===== src/rtl/ledger_pkg.sv =====
// ledger_pkg: shared definitions for the ledger memory datapath.
//   - word / address widths of the 11-bit ledger memory
//   - word tags ([10:8] of every ledger word)
//   - writeback FSM state enumeration
package ledger_pkg;

    localparam int unsigned WORD_W  = 11;
    localparam int unsigned ADDR_W  = 5;
    localparam int unsigned TAG_W   = 3;
    localparam int unsigned VALUE_W = 8;

    localparam logic [TAG_W-1:0] TAG_BALANCE  = 3'b000;
    localparam logic [TAG_W-1:0] TAG_AMOUNT   = 3'b001;
    localparam logic [TAG_W-1:0] TAG_KEY      = 3'b010;
    localparam logic [TAG_W-1:0] TAG_COMPLETE = 3'b100;

    typedef enum logic [2:0] {
        IDLE,
        WR_P1,
        WR_P2,
        RD_P1,
        RD_P2,
        CMP_P2,
        DONE,
        FAIL
    } state_t;

endpackage


===== src/rtl/balance_word_pack.sv =====
// balance_word_pack: forms a tagged balance word from a raw amount.
//   amount   in  11  raw balance from the transaction stage
//   word     out 11  {TAG_BALANCE, amount[7:0]}
//   overflow out 1   amount does not fit in the 8-bit value field
module balance_word_pack
    import ledger_pkg::*;
(
    input  logic [WORD_W-1:0] amount,
    output logic [WORD_W-1:0] word,
    output logic              overflow
);

    assign word     = {TAG_BALANCE, amount[VALUE_W-1:0]};
    assign overflow = |amount[WORD_W-1:VALUE_W];

endmodule


===== src/rtl/ledger_writeback.sv =====
// ledger_writeback: writes both player balances to the ledger memory on a
// commit, reads them back, retries on mismatch and reports with a done pulse.
//   clock, reset           single clock, synchronous active-high reset
//   commit                 start request, sampled only when idle
//   p1/p2_amount_in        new balances, captured on accept
//   mem_data_out           ledger read data (1-cycle read latency)
//   mem_address/_data_in   ledger address / write data
//   mem_wren               ledger write enable
//   busy                   high in every state except IDLE
//   done                   one-cycle pulse at the end of each accepted commit
//   error                  sticky failure flag, cleared on the next accept
module ledger_writeback
    import ledger_pkg::*;
#(
    parameter logic [ADDR_W-1:0] P1_ADDR   = 5'd1,
    parameter logic [ADDR_W-1:0] P2_ADDR   = 5'd2,
    parameter int unsigned       MAX_RETRY = 2
) (
    input  logic              clock,
    input  logic              reset,
    input  logic              commit,
    input  logic [WORD_W-1:0] p1_amount_in,
    input  logic [WORD_W-1:0] p2_amount_in,
    input  logic [WORD_W-1:0] mem_data_out,
    output logic [ADDR_W-1:0] mem_address,
    output logic [WORD_W-1:0] mem_data_in,
    output logic              mem_wren,
    output logic              busy,
    output logic              done,
    output logic              error
);

    localparam int unsigned RETRY_W = (MAX_RETRY > 0) ? $clog2(MAX_RETRY + 1) : 1;

    state_t             state_q, state_d;
    logic [WORD_W-1:0]  p1_word_q, p2_word_q;
    logic [RETRY_W-1:0] retry_q;
    logic               p1_ok_q;
    logic               error_q;

    logic [WORD_W-1:0]  p1_word_in, p2_word_in;
    logic               p1_ovf, p2_ovf;
    logic               accept;
    logic               retry_inc;
    logic               wren_raw;

    balance_word_pack u_pack_p1 (
        .amount   (p1_amount_in),
        .word     (p1_word_in),
        .overflow (p1_ovf)
    );

    balance_word_pack u_pack_p2 (
        .amount   (p2_amount_in),
        .word     (p2_word_in),
        .overflow (p2_ovf)
    );

    assign accept = (state_q == IDLE) && commit;

    always_comb begin
        state_d     = state_q;
        mem_address = '0;
        mem_data_in = '0;
        wren_raw    = 1'b0;
        done        = 1'b0;
        retry_inc   = 1'b0;
        case (state_q)
            IDLE: begin
                if (commit) begin
                    state_d = (p1_ovf || p2_ovf) ? FAIL : WR_P1;
                end
            end
            WR_P1: begin
                mem_address = P1_ADDR;
                mem_data_in = p1_word_q;
                wren_raw    = 1'b1;
                state_d     = WR_P2;
            end
            WR_P2: begin
                mem_address = P2_ADDR;
                mem_data_in = p2_word_q;
                wren_raw    = 1'b1;
                state_d     = RD_P1;
            end
            RD_P1: begin
                mem_address = P1_ADDR;
                state_d     = RD_P2;
            end
            RD_P2: begin
                mem_address = P2_ADDR;
                state_d     = CMP_P2;
            end
            CMP_P2: begin
                if (p1_ok_q && (mem_data_out == p2_word_q)) begin
                    state_d = DONE;
                end else if (32'(retry_q) < MAX_RETRY) begin
                    retry_inc = 1'b1;
                    state_d   = WR_P1;
                end else begin
                    state_d = FAIL;
                end
            end
            DONE: begin
                done    = 1'b1;
                state_d = IDLE;
            end
            FAIL: begin
                done    = 1'b1;
                state_d = IDLE;
            end
        endcase
    end

    // A reset raised during a write cycle must keep that write off the memory.
    assign mem_wren = wren_raw & ~reset;
    assign busy     = (state_q != IDLE);
    assign error    = error_q;

    always_ff @(posedge clock) begin
        if (reset) begin
            state_q   <= IDLE;
            p1_word_q <= '0;
            p2_word_q <= '0;
            retry_q   <= '0;
            p1_ok_q   <= 1'b0;
            error_q   <= 1'b0;
        end else begin
            state_q <= state_d;
            if (accept) begin
                p1_word_q <= p1_word_in;
                p2_word_q <= p2_word_in;
                retry_q   <= '0;
            end else if (retry_inc) begin
                retry_q <= retry_q + RETRY_W'(1);
            end
            // P1 read data arrives while the P2 read is being issued.
            if (state_q == RD_P2) begin
                p1_ok_q <= (mem_data_out == p1_word_q);
            end
            // Set on entry so error is already high in the FAIL cycle.
            if (state_d == FAIL) begin
                error_q <= 1'b1;
            end else if (accept) begin
                error_q <= 1'b0;
            end
        end
    end

endmodule

===== config.mk =====
export PLATFORM = asap7
export DESIGN_NAME = ledger_writeback
export DESIGN_NICKNAME = d
export VERILOG_FILES = /design/src/rtl/ledger_pkg.sv /design/src/rtl/balance_word_pack.sv /design/src/rtl/ledger_writeback.sv
export SDC_FILE = /design/constraint.sdc
export NUM_CORES = 1
export LEC_CHECK = 0
export ABC_AREA = 1
export BUFFER_PORTS_ARGS = -buffer_cell BUFx2_ASAP7_75t_R
export CAP_MARGIN = 15
export CORE_ASPECT_RATIO = 0.5
export CORE_MARGIN = 2
export CORE_UTILIZATION = 50
export CORNER = BC
export CTS_CLUSTER_DIAMETER = 15
export DETAILED_ROUTE_END_ITERATION = 12
export PLACE_DENSITY = 0.89
export SLEW_MARGIN = 30
export SYNTH_ARGS = -nofsm -noshare
export SYNTH_HDL_FRONTEND = slang
export SYNTH_SLANG_ARGS = --single-unit

===== constraint.sdc =====
# times in ps, capacitances in fF
create_clock -name clock -period 380 [get_ports clock]
set_input_delay 19 -clock clock [delete_from_list [all_inputs] [get_ports clock]]
set_output_delay 19 -clock clock [all_outputs]
set_load 2 [all_outputs]

==> After elaboration in Yosys (flattened, before gate mapping) <==
Cells that the tools add are included.
{ "word_totals": {"in_bits": 36, "regBits": 23, "word_cells": 47, "output_inout_bits": 20} }
{ "classes": {"n_addsub": 1, "reduce_logical": 13, "magnitude_cmp": 1, "eq_ne": 10, "mux": 14, "bitwise": 2} }
{ "ops": {"columns": ["op", "n"], "rows": [
  ["$eq 11x8->1", 2],
  ["$pmux 3 s7", 1],
  ["$pmux 8 s2", 1],
  ["$eq 3x3->1 const B", 5],
  ["$mux 3", 4],
  ["$reduce_or 2->1", 5],
  ["$mux 1", 7],
  ["$eq 3x2->1 const B", 2],
  ["$reduce_or 3->1", 2],
  ["$pmux 2 s2", 1],
  ["$eq 3x1->1 const B", 1],
  ["$logic_not 3->1", 1],
  ["$reduce_bool 3->1", 1],
  ["$add 2x1->2 const B", 1],
  ["$logic_and 1x1->1", 2],
  ["$lt 2x2->1 const B", 1],
  ["$reduce_bool 2->1", 1],
  ["$and 1x1->1", 1],
  ["$logic_or 1x1->1", 1],
  ["$not 1->1", 1]
]} }

==> Longest topological paths before layout <==
Gate-level depths: netlist (run 1).
{ "logic_depth": {"depth_word": 7, "depth_mapped": 9, "ltp_nobuf": 9} }

==> By module <==
A second synthesis (run 1) with hierarchy kept.
{ "unflattened": {"hier_cells": 226, "hier_area_um2": 29.000} }
{ "modules_own_cells": {"columns": ["mod", "area_per_inst_um2", "cells_per_inst", "instances"], "rows": [
  ["ledger_writeback", 26.638, 196, 1],
  ["balance_word_pack", 1.181, 15, 2]
]} }

==> Worst setup path after synthesis (run 1) <==
OpenSTA, ideal clock, no wires.
{ "synth_path": {"kind": "register to register", "from": "register state_q[1]", "to": "register error_q, in the netlist error", "setup_slack_ps": 224.6, "synth_period_minus_slack_ps": 155.4, "t_required_ps": 364.9, "path_stages_with_launch": 8, "path_buffers": 1, "arrival_ps": 140.3, "setup_ps": 15.1, "path_cell_list": "DFFHQNx1 INVx2 AND3x1 BUFx4f NOR2x2 AND2x2 AO21x2 OAI21x1"} }
{ "synth_via": {"elab_chain_cells": 5, "word_cells_on_any_way": 15, "classes_between": "eq/ne: 8; mux: 3; reduce/logical: 4"} }
{ "synth_lines": {"columns": ["element", "line", "source"], "rows": [
  ["start: declaration", "ledger_writeback.sv:35", "state_t state_q, state_d;"],
  ["start signal: assignment", "ledger_writeback.sv:129", "state_q <= state_d;"],
  ["$eq 3x3->1", "ledger_writeback.sv:68", "case (state_q)"],
  ["$reduce_or 2->1 (no line)", null, null],
  ["$pmux 3 s7", "ledger_writeback.sv:68", null],
  ["$eq 3x3->1", "ledger_writeback.sv:142", "if (state_d == FAIL) begin"],
  ["$mux 1 or $reduce_bool 2->1 (tied branches)", null, null],
  ["end signal: assignment", "ledger_writeback.sv:127", "error_q <= 1'b0;"],
  ["end signal: assignment", "ledger_writeback.sv:143", "error_q <= 1'b1;"],
  ["end signal: assignment", "ledger_writeback.sv:145", "error_q <= 1'b0;"],
  ["end: declaration", "ledger_writeback.sv:39", "logic error_q;"]
]} }
Parallel ways exist; a longest one is shown, timed or not.
A chain may end at the register's enable or synchronous reset.

==> Worst setup path after layout (run 1) <==
{ "layout_path": {"from": "register state_q[1]", "to": "output port mem_wren"} }
{ "layout_via": {"elab_chain_cells": 4, "word_cells_on_any_way": 5, "classes_between": "eq/ne: 2; mux: 1; bitwise: 1; reduce/logical: 1"} }
{ "layout_lines": {"columns": ["element", "line", "source"], "rows": [
  ["$eq 3x2->1 or $eq 3x1->1 (tied branches)", "ledger_writeback.sv:68", null],
  ["$reduce_or 2->1 (no line) *", null, null],
  ["$mux 1 *", "ledger_writeback.sv:68", null],
  ["$and 1x1->1 *", "ledger_writeback.sv:116", "assign mem_wren = wren_raw & ~reset;"],
  ["end: declaration", "ledger_writeback.sv:27", "output logic mem_wren,"]
]} }
Mark *: on every way between the ends. The rest lies on a longest branch, timed or not.

==> results of run 1 <==
-- repair_timing --
item,in CTS,in global routing
hold endpoints to repair,2,0
hold buffers,1,0
endpoints found under the setup margin,0,0
-- layout make-up --
cell class	count	area [um2]
clock buffers	4	0.656
fillers	215	14.1
inverters	33	1.49
multi-input cells	101	11.7
flip-flops and latches	23	6.71
well taps	32	0.933
tie cells	6	0.262
repair buffers	50	3.65
-- worst max-delay path: cells and delay by family (launching register included) --
family	cells	cell delay, ps
flops	1	72
simple gates	2	53
buf+inv	2	32
compound gates	1	19
-- per-layer routing --
| layer | vias up | global-route usage | part of all wire |
|---|---|---|---|
| M3 | 108 | 0.105 | 0.46 |
| M7 | - | 0 | 0 |
| M5 | 0 | 0.0322 | 0.090 |
| M1 | 636 | - | - |
| M6 | 0 | 0 | 0 |
| M4 | 40 | 0.0234 | 0.11 |
| M2 | 802 | 0.0978 | 0.34 |
-- cell families (layout without fill, tap and decap cells) --
group | Yosys count | after routing | synth area share
AOI/OAI and AO/OA | 57 | 57 | 0.298
xor gates and xnor gates | 14 | 14 | 0.109
buffers and inverters | 47 | 87 | 0.126
DFF | 23 | 23 | 0.318
other | 1 | 6 | 0.00208
and+or+nand+nor | 30 | 30 | 0.147
-- cell usage after synthesis (all sizes together), types with 2 or more instances --
cell type / count
XNOR2: 7
NAND3: 3
AND3: 4
OA21: 32
NAND2: 5
DFFHQN: 23
AO32: 8
AO21: 2
AOI21: 6
AND2: 2
AND4: 2
INV: 33
OAI21: 6
NOR2: 12
XOR2: 7
BUF: 14
-- how the worst min path moves through the flow --
| stage | slack [ps] | start | depth (start not counted) | end |
|---|---|---|---|---|
| floorplan | 32 | reset | 2 | state_q[1] |
| global placement | 34 | reset | 2 | state_q[2] |
| detailed placement | 34 | reset | 2 | state_q[1] |
| CTS | 3 | p1_amount_in[2] | 3 | p1_word_q[2] |
| global route | 2 | p1_amount_in[5] | 3 | p1_word_q[5] |
| finish | 3 | reset | 3 | state_q[2] |
-- power breakdown --
part / total (uW) / internal (uW) / switching, uW
Clock: 76.8 / 45.9 / 30.9
Sequential: 183 / 150 / 33.4
Combinational: 266 / 129 / 137
-- per-stage QoR --
step	setup WS, ps	util	area [um2]
finish	146	0.643	25.4
global placement	183	0.625	24.6
floorplan	225	-	21.3
CTS	145	0.643	25.4
detailed placement	179	0.625	24.6
global route	137	0.643	25.4
-- flip-flops by register name (all words and copies together) (netlist names) --
signal,cells
error,1
p2_word_q,8
p1_ok_q,1
retry_q,2
state_q,3
p1_word_q,8
==> load_flow_metrics.sql, run 1 <==
INSERT INTO impl_metrics (metric_group, metric, value, unit) VALUES
('worst_setup_path', 'critPathKind', 'reg -> out', ''),
('worst_setup_path', 'crit_required', '361', 'ps'),
('worst_setup_path', 'timing.rr.start', 'state_q[1]', ''),
('worst_setup_path', 'worst-r2r-cell-count', '6', ''),
('cells_and_area', 'final_cell_mix', 'BUFx2_ASAP7_75t_R, OA21x2_ASAP7_75t_R, INVx1_ASAP7_75t_R', ''),
('floorplanning', 'initial_utilization', '0.534', ''),
('yosys', 'top_ff_cell_synth', 'DFFHQNx1_ASAP7_75t_R', ''),
('clock_tree', 'cts.repair.resized', '0', ''),
('yosys', 'ys_types', '31', ''),
('sta', 'finalSetupViolations', '0', ''),
('global_route', 'groute.usage.overall', '0.0528', ''),
('floorplanning', 'core_area', '39.4', 'um2'),
('cells_and_area', 'most_common_cell_after_layout_fill_and_taps_aside', 'BUFx2_ASAP7_75t_R', ''),
('min_path', 'hold_path.class', 'in -> reg', ''),
('run_status', 'run_status', 'finished clean', ''),
('worst_setup_path', 'setup.worst_path.start_class', 'register', ''),
('worst_setup_path', 'rr_endpoint', 'error', ''),
('sta', 'final-max-slew-violation-count', '0', ''),
('routing', 'drt-m2-wl', '162', 'um'),
('placed_design', 'hpwlAfterDp', '394', 'um'),
('worst_setup_path', 'worst_ep_arrival_time', '215', 'ps'),
('placed_design', 'numPlacedInstances', '244', ''),
('floorplanning', 'dieArea', '113', 'um2'),
('worst_setup_path', 'critPathMaxStageDelay', '72', 'ps'),
('floorplanning', 'dieHeight', '8.59', 'um'),
('worst_setup_path', 'crit_path_top_delay_cell', 'DFFHQNx1_ASAP7_75t_R', ''),
('clock_tree', 'htree_levels', '1', ''),
('floorplanning', 'core.rowCount', '16', ''),
('run', 'max-cap-violations', '0', ''),
('worst_setup_path', 'setup.worst_path.start', 'state_q[1]', ''),
('worst_setup_path', 'crit_chain', 'INVx2 > AND3x1 > AOI21x1 > NOR2x1 > BUFx2', ''),
('yosys', 'post_synthesis_cell_type_with_the_largest_combined_area', 'DFFHQNx1_ASAP7_75t_R', ''),
('clock_tree', 'cts_setup_buffers', '0', ''),
('worst_setup_path', 'reg2reg_setup_slack', '180', 'ps'),
('yosys', 'asyncSetResetFlopFracSynth', '0', ''),
('clock_tree', 'worstSkewPairLatency', '38', 'ps'),
('cells_and_area', 'finalNetCount', '254', ''),
('worst_setup_path', 'critical_path.endpoint_type', 'output port', ''),
('clock_tree', 'path_clk_slew', '31', 'ps'),
('routing', 'detail_route.wirelength', '477', 'um'),
('clock_tree', 'clock_path_buffers', '2', ''),
('pwr', 'peakVddDrop', '4.46', 'mV'),
('sta', 'grt_setup_unrepaired', 'no', ''),
('cells_and_area', 'final_cell_count_no_fill', '249', ''),
('sta', 'finalHoldViolations', '0', ''),
('sta', 'worst_margin_pin_slew', '88.0', 'ps'),
('placed_design', 'port_buffers', '49', ''),
('yosys', 'synthesis.area_per_instance', '0.122', 'um2'),
('routing', 'm3WireLength', '219', 'um'),
('pwr', 'static_leakage', '0.0155', 'uW'),
('cells_and_area', 'inserted_diodes', '0', ''),
('routing', 'dr_total_vias', '1586', ''),
('global_route', 'number_of_global_route_vias_before_repair', '1646', ''),
('clock_tree', 'numClockSinks', '23', ''),
('routing', 'detail-route-antenna-nets', '0', ''),
('routing', 'routed_wire_length_per_instance', '1.92', 'um'),
('worst_setup_path', 'worstSetupEndpoint', 'mem_wren', ''),
('worst_setup_path', 'worstPathMaxFanout', '14', ''),
('global_route', 'grt_overflow', '0', ''),
('cells_and_area', 'areaGrowthSynthToFinish', '20.3', '%'),
('yosys', 'portion_of_the_post_synthesis_area_used_by_sequential_elements', '0.318', ''),
('pwr', 'post-layout-total-power', '526', 'uW'),
('pwr', 'pwr_density_cell', '20700', 'mW/mm2'),
('routing', 'drtIter0Drc', '32', ''),
('sta', 'tns', '0', 'ps'),
('global_route', 'grt_pass1_wl', '780', 'um'),
('clock_tree', 'tritoncts', 'built', ''),
('sta', 'period_share', '0.617', ''),
('floorplanning', 'boundaryPins', '56', ''),
('sta', 'fin_worst_hold_slack', '2.80', 'ps'),
('routing', 'routed-wl-m4', '52', 'um');
Power figures use the tool's default switching activity.
==> inputs of run 2 (changes only) <==
--- a/config.mk
+++ b/config.mk
@@ -10,11 +10,11 @@
 export CAP_MARGIN = 15
 export CORE_ASPECT_RATIO = 0.5
 export CORE_MARGIN = 2
-export CORE_UTILIZATION = 50
+export CORE_UTILIZATION = 46
 export CORNER = BC
 export CTS_CLUSTER_DIAMETER = 15
 export DETAILED_ROUTE_END_ITERATION = 12
-export PLACE_DENSITY = 0.89
+export PLACE_DENSITY = 0.86
 export SLEW_MARGIN = 30
 export SYNTH_ARGS = -nofsm -noshare
 export SYNTH_HDL_FRONTEND = slang
==> constraint.sdc (replaced) <==
# times in ps, capacitances in fF
create_clock -name clock -period 215 [get_ports clock]
set_input_delay 10.75 -clock clock [delete_from_list [all_inputs] [get_ports clock]]
set_output_delay 10.75 -clock clock [all_outputs]
set_load 2 [all_outputs]
==> run 2 against run 1 <==
Setup slack lost 130 ps; count of clock-buffer cells in the layout is the same; highest routed layer unchanged; largest power group unchanged; critical endpoint unchanged; combinational power grew 86%; utilization shrank 3.5 points; sequential cell count is the same; non-clock buffer count grew 18; clock power grew 35%; sequential share of layout area shrank 1.2 points; sequential power grew 72%; clock skew shrank 0.36 ps; total power grew 73%.
==> load_flow_metrics.sql, run 2 (same netlist as run 1, synthesis figures left out) <==
INSERT INTO impl_metrics (metric_group, metric, value, unit) VALUES
('run_status', 'run_status', 'finished clean', ''),
('min_path', 'hold_path.startpoint', 'reset', ''),
('sta', 'final-max-slew-violation-count', '0', ''),
('worst_setup_path', 'crit_required', '204', 'ps'),
('floorplanning', 'boundaryPins', '56', ''),
('cells_and_area', 'reg.largest.list', 'p1_word_q (8), p2_word_q (8), state_q (3)', ''),
('floorplanning', 'core_area', '43.6', 'um2'),
('sta', 'fin_worst_hold_slack', '4.60', 'ps'),
('worst_setup_path', 'critical_path.endpoint_type', 'output port', ''),
('clock_tree', 'tritoncts', 'built', ''),
('global_route', 'grt_pass1_wl', '789', 'um'),
('routing', 'routed_via_density', '6.18', ''),
('clock_tree', 'cts_setup_buffers', '0', ''),
('sta', 'achievable-frequency', '5040', 'MHz'),
('sta', 'fin_crit', '198', 'ps'),
('pwr', 'static_leakage', '0.0161', 'uW'),
('placed_design', 'port_buffers', '49', ''),
('routing', 'detail_route.first_pass.iterations', '2', ''),
('sta', 'grt_setup_unrepaired', 'no', ''),
('worst_setup_path', 'rr_endpoint', 'p1_word_q[7]', ''),
('sta', 'worst_slack', '16.6', 'ps'),
('clock_tree', 'clock-root-buffer', 'BUFx2_ASAP7_75t_R', ''),
('clock_tree', 'path_clk_slew', '29', 'ps'),
('worst_setup_path', 'critPathKind', 'reg -> out', ''),
('cells_and_area', 'finalNetCount', '272', ''),
('cells_and_area', 'layout.filler_cells', '238', ''),
('pwr', 'pwr_density_cell', '34400', 'mW/mm2'),
('sta', 'finalHoldViolations', '0', ''),
('global_route', 'maximum_number_of_pins_on_one_net_before_global_route_repair', '22', ''),
('clock_tree', 'htree_levels', '1', ''),
('global_route', 'number_of_global_route_vias_before_repair', '1636', ''),
('routing', 'dr_total_vias', '1662', ''),
('placed_design', 'routabilityCongestion', '0.552', ''),
('cells_and_area', 'inserted_diodes', '0', ''),
('placed_design', 'detailedPlace.worstSlack', '39.6', 'ps'),
('sta', 'period_share', '0.923', ''),
('global_route', 'grt_overflow', '0', ''),
('sta', 'finalSetupViolations', '0', ''),
('clock_tree', 'clock_path_buffers', '2', ''),
('routing', 'detail-route-antenna-nets', '0', ''),
('cells_and_area', 'final_design_area_no_fill', '26.5', 'um2'),
('placed_design', 'hpwlAfterDp', '404', 'um'),
('worst_setup_path', 'timing.rr.start', 'state_q[0]', ''),
('clock_tree', 'worstSkewPairLatency', '38', 'ps'),
('clock_tree', 'cts_buffers', '3', ''),
('worst_setup_path', 'reg2reg_setup_slack', '35', 'ps'),
('sta', 'maxSlewHeadroom', '0.717', ''),
('worst_setup_path', 'worstPathMaxFanout', '10', ''),
('sta', 'tns', '0', 'ps'),
('pwr', 'peakVddDrop', '8.22', 'mV'),
('sta', 'timing.clock.skew', '3.74', 'ps'),
('floorplanning', 'initial_utilization', '0.483', ''),
('sta', 'worst_margin_pin_slew', '90.5', 'ps'),
('run', 'max-cap-violations', '0', ''),
('worst_setup_path', 'worst_ep_arrival_time', '188', 'ps'),
('global_route', 'groute.usage.overall', '0.0520', ''),
('routing', 'remaining_drc_errors', '0', ''),
('floorplanning', 'die_x', '13.6', 'um'),
('routing', 'drtIter0Drc', '17', ''),
('cells_and_area', 'areaGrowthSynthToFinish', '26.0', '%'),
('cells_and_area', 'most_common_cell_after_layout_fill_and_taps_aside', 'BUFx2_ASAP7_75t_R', ''),
('clock_tree', 'numClockSinks', '23', ''),
('floorplanning', 'dieArea', '119', 'um2'),
('routing', 'routed_wire_length_per_instance', '1.86', 'um'),
('cells_and_area', 'layout-drive-gt1-share', '0.545', ''),
('min_path', 'holdPathEnd', 'p1_ok_q', ''),
('placed_design', 'placed_area', '24.8', 'um2'),
('worst_setup_path', 'worst-r2r-cell-count', '4', ''),
('floorplanning', 'dieHeight', '8.79', 'um'),
('min_path', 'hold_path_depth', '4', ''),
('cells_and_area', 'final_cell_mix', 'BUFx2_ASAP7_75t_R, OA21x2_ASAP7_75t_R, INVx1_ASAP7_75t_R', ''),
('worst_setup_path', 'setup.worst_path.start_class', 'register', ''),
('min_path', 'hold_path.class', 'in -> reg', ''),
('floorplanning', 'core.rowCount', '17', ''),
('routing', 'detail_route.wirelength', '499', 'um');
[run 2: cell count changes in the layout (fill, tap and decap cells not counted)]
cell,previous run,this run
BUFx12_ASAP7_75t_R,0,1
BUFx2_ASAP7_75t_R,53,70
BUFx3_ASAP7_75t_R,0,1
BUFx24_ASAP7_75t_R,1,0
[run 2: worst max-delay path by stage]
stage	start	end	slack, ps	cells after the start
after floorplan	state_q[1]	error	60	7
after CTS	state_q[2]	mem_data_in[2]	18	4
after global placement	state_q[0]	p1_word_q[4]	41	4
after global routing	state_q[2]	mem_data_in[7]	9	4
final	state_q[1]	mem_wren	17	5
after detailed placement	state_q[0]	p1_word_q[6]	40	4
[run 2: cell type report]
class | instances | area [um2] | share of cell area
tie | 6 | 0.262 | 0.00989
timing repair buffer | 68 | 4.97 | 0.187
clock buffer | 4 | 0.452 | 0.0170
tap | 34 | 0.991 | 0.0374
multi-input combinational | 101 | 11.7 | 0.440
sequential | 23 | 6.71 | 0.253
inverter | 33 | 1.49 | 0.0560
[run 2: critical path: stages (launching register included)]
cell                  delay [ps]
DFFHQNx1_ASAP7_75t_R          51
INVx2_ASAP7_75t_R             11
AND3x1_ASAP7_75t_R            42
AOI21x1_ASAP7_75t_R           19
NOR2x1_ASAP7_75t_R            10
BUFx2_ASAP7_75t_R             16
[run 2: per-stage QoR]
step	util	cells	total power [uW]
floorplan	-	177	737
global placement	0.568	247	801
detailed placement	0.568	247	809
CTS	0.608	269	914
global route	0.608	269	942
finish	0.608	269	912
[run 2: where the power goes]
| group | internal (uW) | leakage [uW] | switching [uW] | total (uW) |
|---|---|---|---|---|
| combinational | 236 | 0.0120 | 258 | 494 |
| clock | 50.7 | 0.000359 | 53.1 | 104 |
| sequential | 265 | 0.00373 | 49.0 | 314 |
[run 2: layer usage]
layer / up-vias / wire (um) / GRT usage
M7: - / 0 / 0
M6: 0 / 0 / 0
M5: 0 / 42 / 0.0278
M4: 40 / 52 / 0.0242
M3: 106 / 236 / 0.106
M2: 844 / 168 / 0.0961
M1: 672 / - / -
[run 2: repair_timing]
| item | 4_1_cts | 5_1_grt |
|---|---|---|
| hold buffers | 18 | 0 |
| resized for setup | 0 | 0 |
| endpoints found under the hold margin | 21 | 0 |
==> inputs of run 3 (changes only) <==
--- a/config.mk
+++ b/config.mk
@@ -14,6 +14,7 @@
 export CORNER = BC
 export CTS_CLUSTER_DIAMETER = 15
 export DETAILED_ROUTE_END_ITERATION = 12
+export HOLD_SLACK_MARGIN = 5.0
 export PLACE_DENSITY = 0.86
 export SLEW_MARGIN = 30
 export SYNTH_ARGS = -nofsm -noshare
==> run 3 against run 2 <==
Count of clock-buffer cells in the layout unchanged; maximum frequency is essentially flat; design area grew 0.27%; sequential share of layout area is 0.069 points lower; via count up 0.36%; register-to-register slack about the same; clock power about the same; sequential cell count unchanged; die area unchanged; total power about the same; clock skew barely moved; largest cell class unchanged; highest routed layer unchanged.
==> load_flow_metrics.sql, run 3 (same netlist as run 1, synthesis figures left out) <==
INSERT INTO impl_metrics (metric_group, metric, value, unit) VALUES
('clock_tree', 'path_clk_slew', '31', 'ps'),
('sta', 'finalSetupViolations', '0', ''),
('worst_setup_path', 'setup.worst_path.start_class', 'register', ''),
('placed_design', 'detailedPlace.worstSlack', '39.6', 'ps'),
('cells_and_area', 'reg.largest.list', 'p1_word_q (8), p2_word_q (8), state_q (3)', ''),
('floorplanning', 'boundaryPins', '56', ''),
('run', 'max-cap-violations', '0', ''),
('sta', 'fin_worst_hold_slack', '6.84', 'ps'),
('worst_setup_path', 'worstPathMaxFanout', '10', ''),
('floorplanning', 'die_x', '13.6', 'um'),
('sta', 'tns', '0', 'ps'),
('clock_tree', 'cts_setup_buffers', '0', ''),
('clock_tree', 'cts_buffers', '3', ''),
('cells_and_area', 'final_cell_count_no_fill', '270', ''),
('worst_setup_path', 'critical_path.endpoint_type', 'output port', ''),
('worst_setup_path', 'critPathKind', 'reg -> out', ''),
('routing', 'drtIter0Drc', '16', ''),
('pwr', 'static_leakage', '0.0162', 'uW'),
('routing', 'routed_via_density', '6.18', ''),
('sta', 'period_share', '0.922', ''),
('placed_design', 'numPlacedInstances', '247', ''),
('worst_setup_path', 'critPathMaxStageDelay', '51', 'ps'),
('clock_tree', 'worstSkewPairLatency', '38', 'ps'),
('routing', 'dr_total_vias', '1668', ''),
('sta', 'achievable-frequency', '5050', 'MHz'),
('global_route', 'groute.usage.overall', '0.0521', ''),
('cells_and_area', 'areaGrowthSynthToFinish', '26.3', '%'),
('placed_design', 'routabilityCongestion', '0.552', ''),
('sta', 'timing.clock.skew', '3.78', 'ps'),
('worst_setup_path', 'worst_ep_arrival_time', '187', 'ps'),
('sta', 'worst_slack', '16.8', 'ps'),
('clock_tree', 'numClockSinks', '23', ''),
('cells_and_area', 'finalNetCount', '273', ''),
('floorplanning', 'core_area', '43.6', 'um2'),
('run_status', 'run_status', 'finished clean', ''),
('routing', 'detail-route-antenna-nets', '0', ''),
('sta', 'worst_margin_pin_slew', '90.5', 'ps'),
('clock_tree', 'htree_levels', '1', ''),
('clock_tree', 'clock-root-buffer', 'BUFx2_ASAP7_75t_R', ''),
('placed_design', 'port_buffers', '49', ''),
('cells_and_area', 'most_common_cell_after_layout_fill_and_taps_aside', 'BUFx2_ASAP7_75t_R', ''),
('clock_tree', 'tritoncts', 'built', ''),
('clock_tree', 'clock_path_buffers', '2', ''),
('floorplanning', 'initial_utilization', '0.483', ''),
('min_path', 'hold_path.class', 'in -> reg', ''),
('pwr', 'peakVddDrop', '8.22', 'mV'),
('global_route', 'grt_overflow', '0', ''),
('cells_and_area', 'layout-drive-gt1-share', '0.547', ''),
('floorplanning', 'dieArea', '119', 'um2'),
('floorplanning', 'dieHeight', '8.79', 'um'),
('pwr', 'pwr_density_cell', '34300', 'mW/mm2'),
('global_route', 'grt_pass1_wl', '790', 'um'),
('worst_setup_path', 'crit_required', '204', 'ps'),
('worst_setup_path', 'crit_path_top_delay_cell', 'DFFHQNx1_ASAP7_75t_R', ''),
('cells_and_area', 'inserted_diodes', '0', ''),
('routing', 'routed_wire_length_per_instance', '1.85', 'um'),
('sta', 'final-max-slew-violation-count', '0', ''),
('sta', 'finalHoldViolations', '0', ''),
('placed_design', 'placed_area', '24.8', 'um2'),
('sta', 'grt_setup_unrepaired', 'no', ''),
('sta', 'fin_crit', '198', 'ps'),
('routing', 'detail_route.first_pass.iterations', '2', ''),
('sta', 'maxSlewHeadroom', '0.717', ''),
('cells_and_area', 'layout.filler_cells', '239', ''),
('placed_design', 'hpwlAfterDp', '404', 'um'),
('routing', 'detail_route.wirelength', '499', 'um'),
('min_path', 'hold_path_depth', '4', ''),
('worst_setup_path', 'worst-r2r-cell-count', '4', ''),
('clock_tree', 'cts.repair.resized', '0', ''),
('cells_and_area', 'final_design_area_no_fill', '26.6', 'um2'),
('routing', 'remaining_drc_errors', '0', ''),
('global_route', 'maximum_number_of_pins_on_one_net_before_global_route_repair', '22', ''),
('worst_setup_path', 'crit_chain', 'INVx2 > AND3x1 > AOI21x1 > NOR2x1 > BUFx2', ''),
('global_route', 'number_of_global_route_vias_before_repair', '1640', ''),
('cells_and_area', 'final_cell_mix', 'BUFx2_ASAP7_75t_R, OA21x2_ASAP7_75t_R, INVx1_ASAP7_75t_R', ''),
('floorplanning', 'core.rowCount', '17', '');
## run 3: changes by cell type in the layout (fill, tap and decap cells not counted)
cell,delta
BUFx2_ASAP7_75t_R,+1
## run 3: repair_timing
action,in CTS,in global routing
endpoints found under the setup margin,0,0
endpoints found under the hold margin,21,0
hold buffers,19,0
## run 3: final timing paths
check	start	end	slack, ps
hold reg to reg	retry_q[1]	retry_q[1]	42
setup / recovery	state_q[1]	mem_wren	17
setup reg to reg	state_q[0]	p1_word_q[7]	35
hold / removal	p2_amount_in[2]	p2_word_q[2]	7
## run 3: per-layer routing
layer  wire, um  vias up  part of all wire  track usage
M6            0        0                 0            0
M7            0        -                 0            0
M5           42        0             0.084       0.0278
M4           52       40              0.10       0.0242
M2          168      848              0.34       0.0964
M3          236      106              0.47        0.106
M1            -      674                 -            -
## run 3: final cells by class
cell class / count / area (um2) / area share
tie cells: 6 / 0.262 / 0.00986
clock buffers: 4 / 0.452 / 0.0170
inverters: 33 / 1.49 / 0.0559
multi-input cells: 101 / 11.7 / 0.438
flip-flops and latches: 23 / 6.71 / 0.252
well taps: 34 / 0.991 / 0.0373
repair buffers: 69 / 5.04 / 0.190
## run 3: critical path, delay by kind of cell (launching register included)
| family | cells | cell delay (ps) |
|---|---|---|
| buf+inv | 2 | 27 |
| simple gates | 2 | 51 |
| compound gates | 1 | 19 |
| flops | 1 | 51 |
## run 3: through the flow
step	power (uW)	util
final	912	0.610
after global routing	943	0.610
after CTS	914	0.610
after detailed placement	809	0.568
after global placement	801	0.568
after floorplan	737	-
## run 3: report_power, final
part,switching [uW],internal [uW]
clock,53.0,50.7
combinational,258,237
sequential,49.0,265
total,360,552
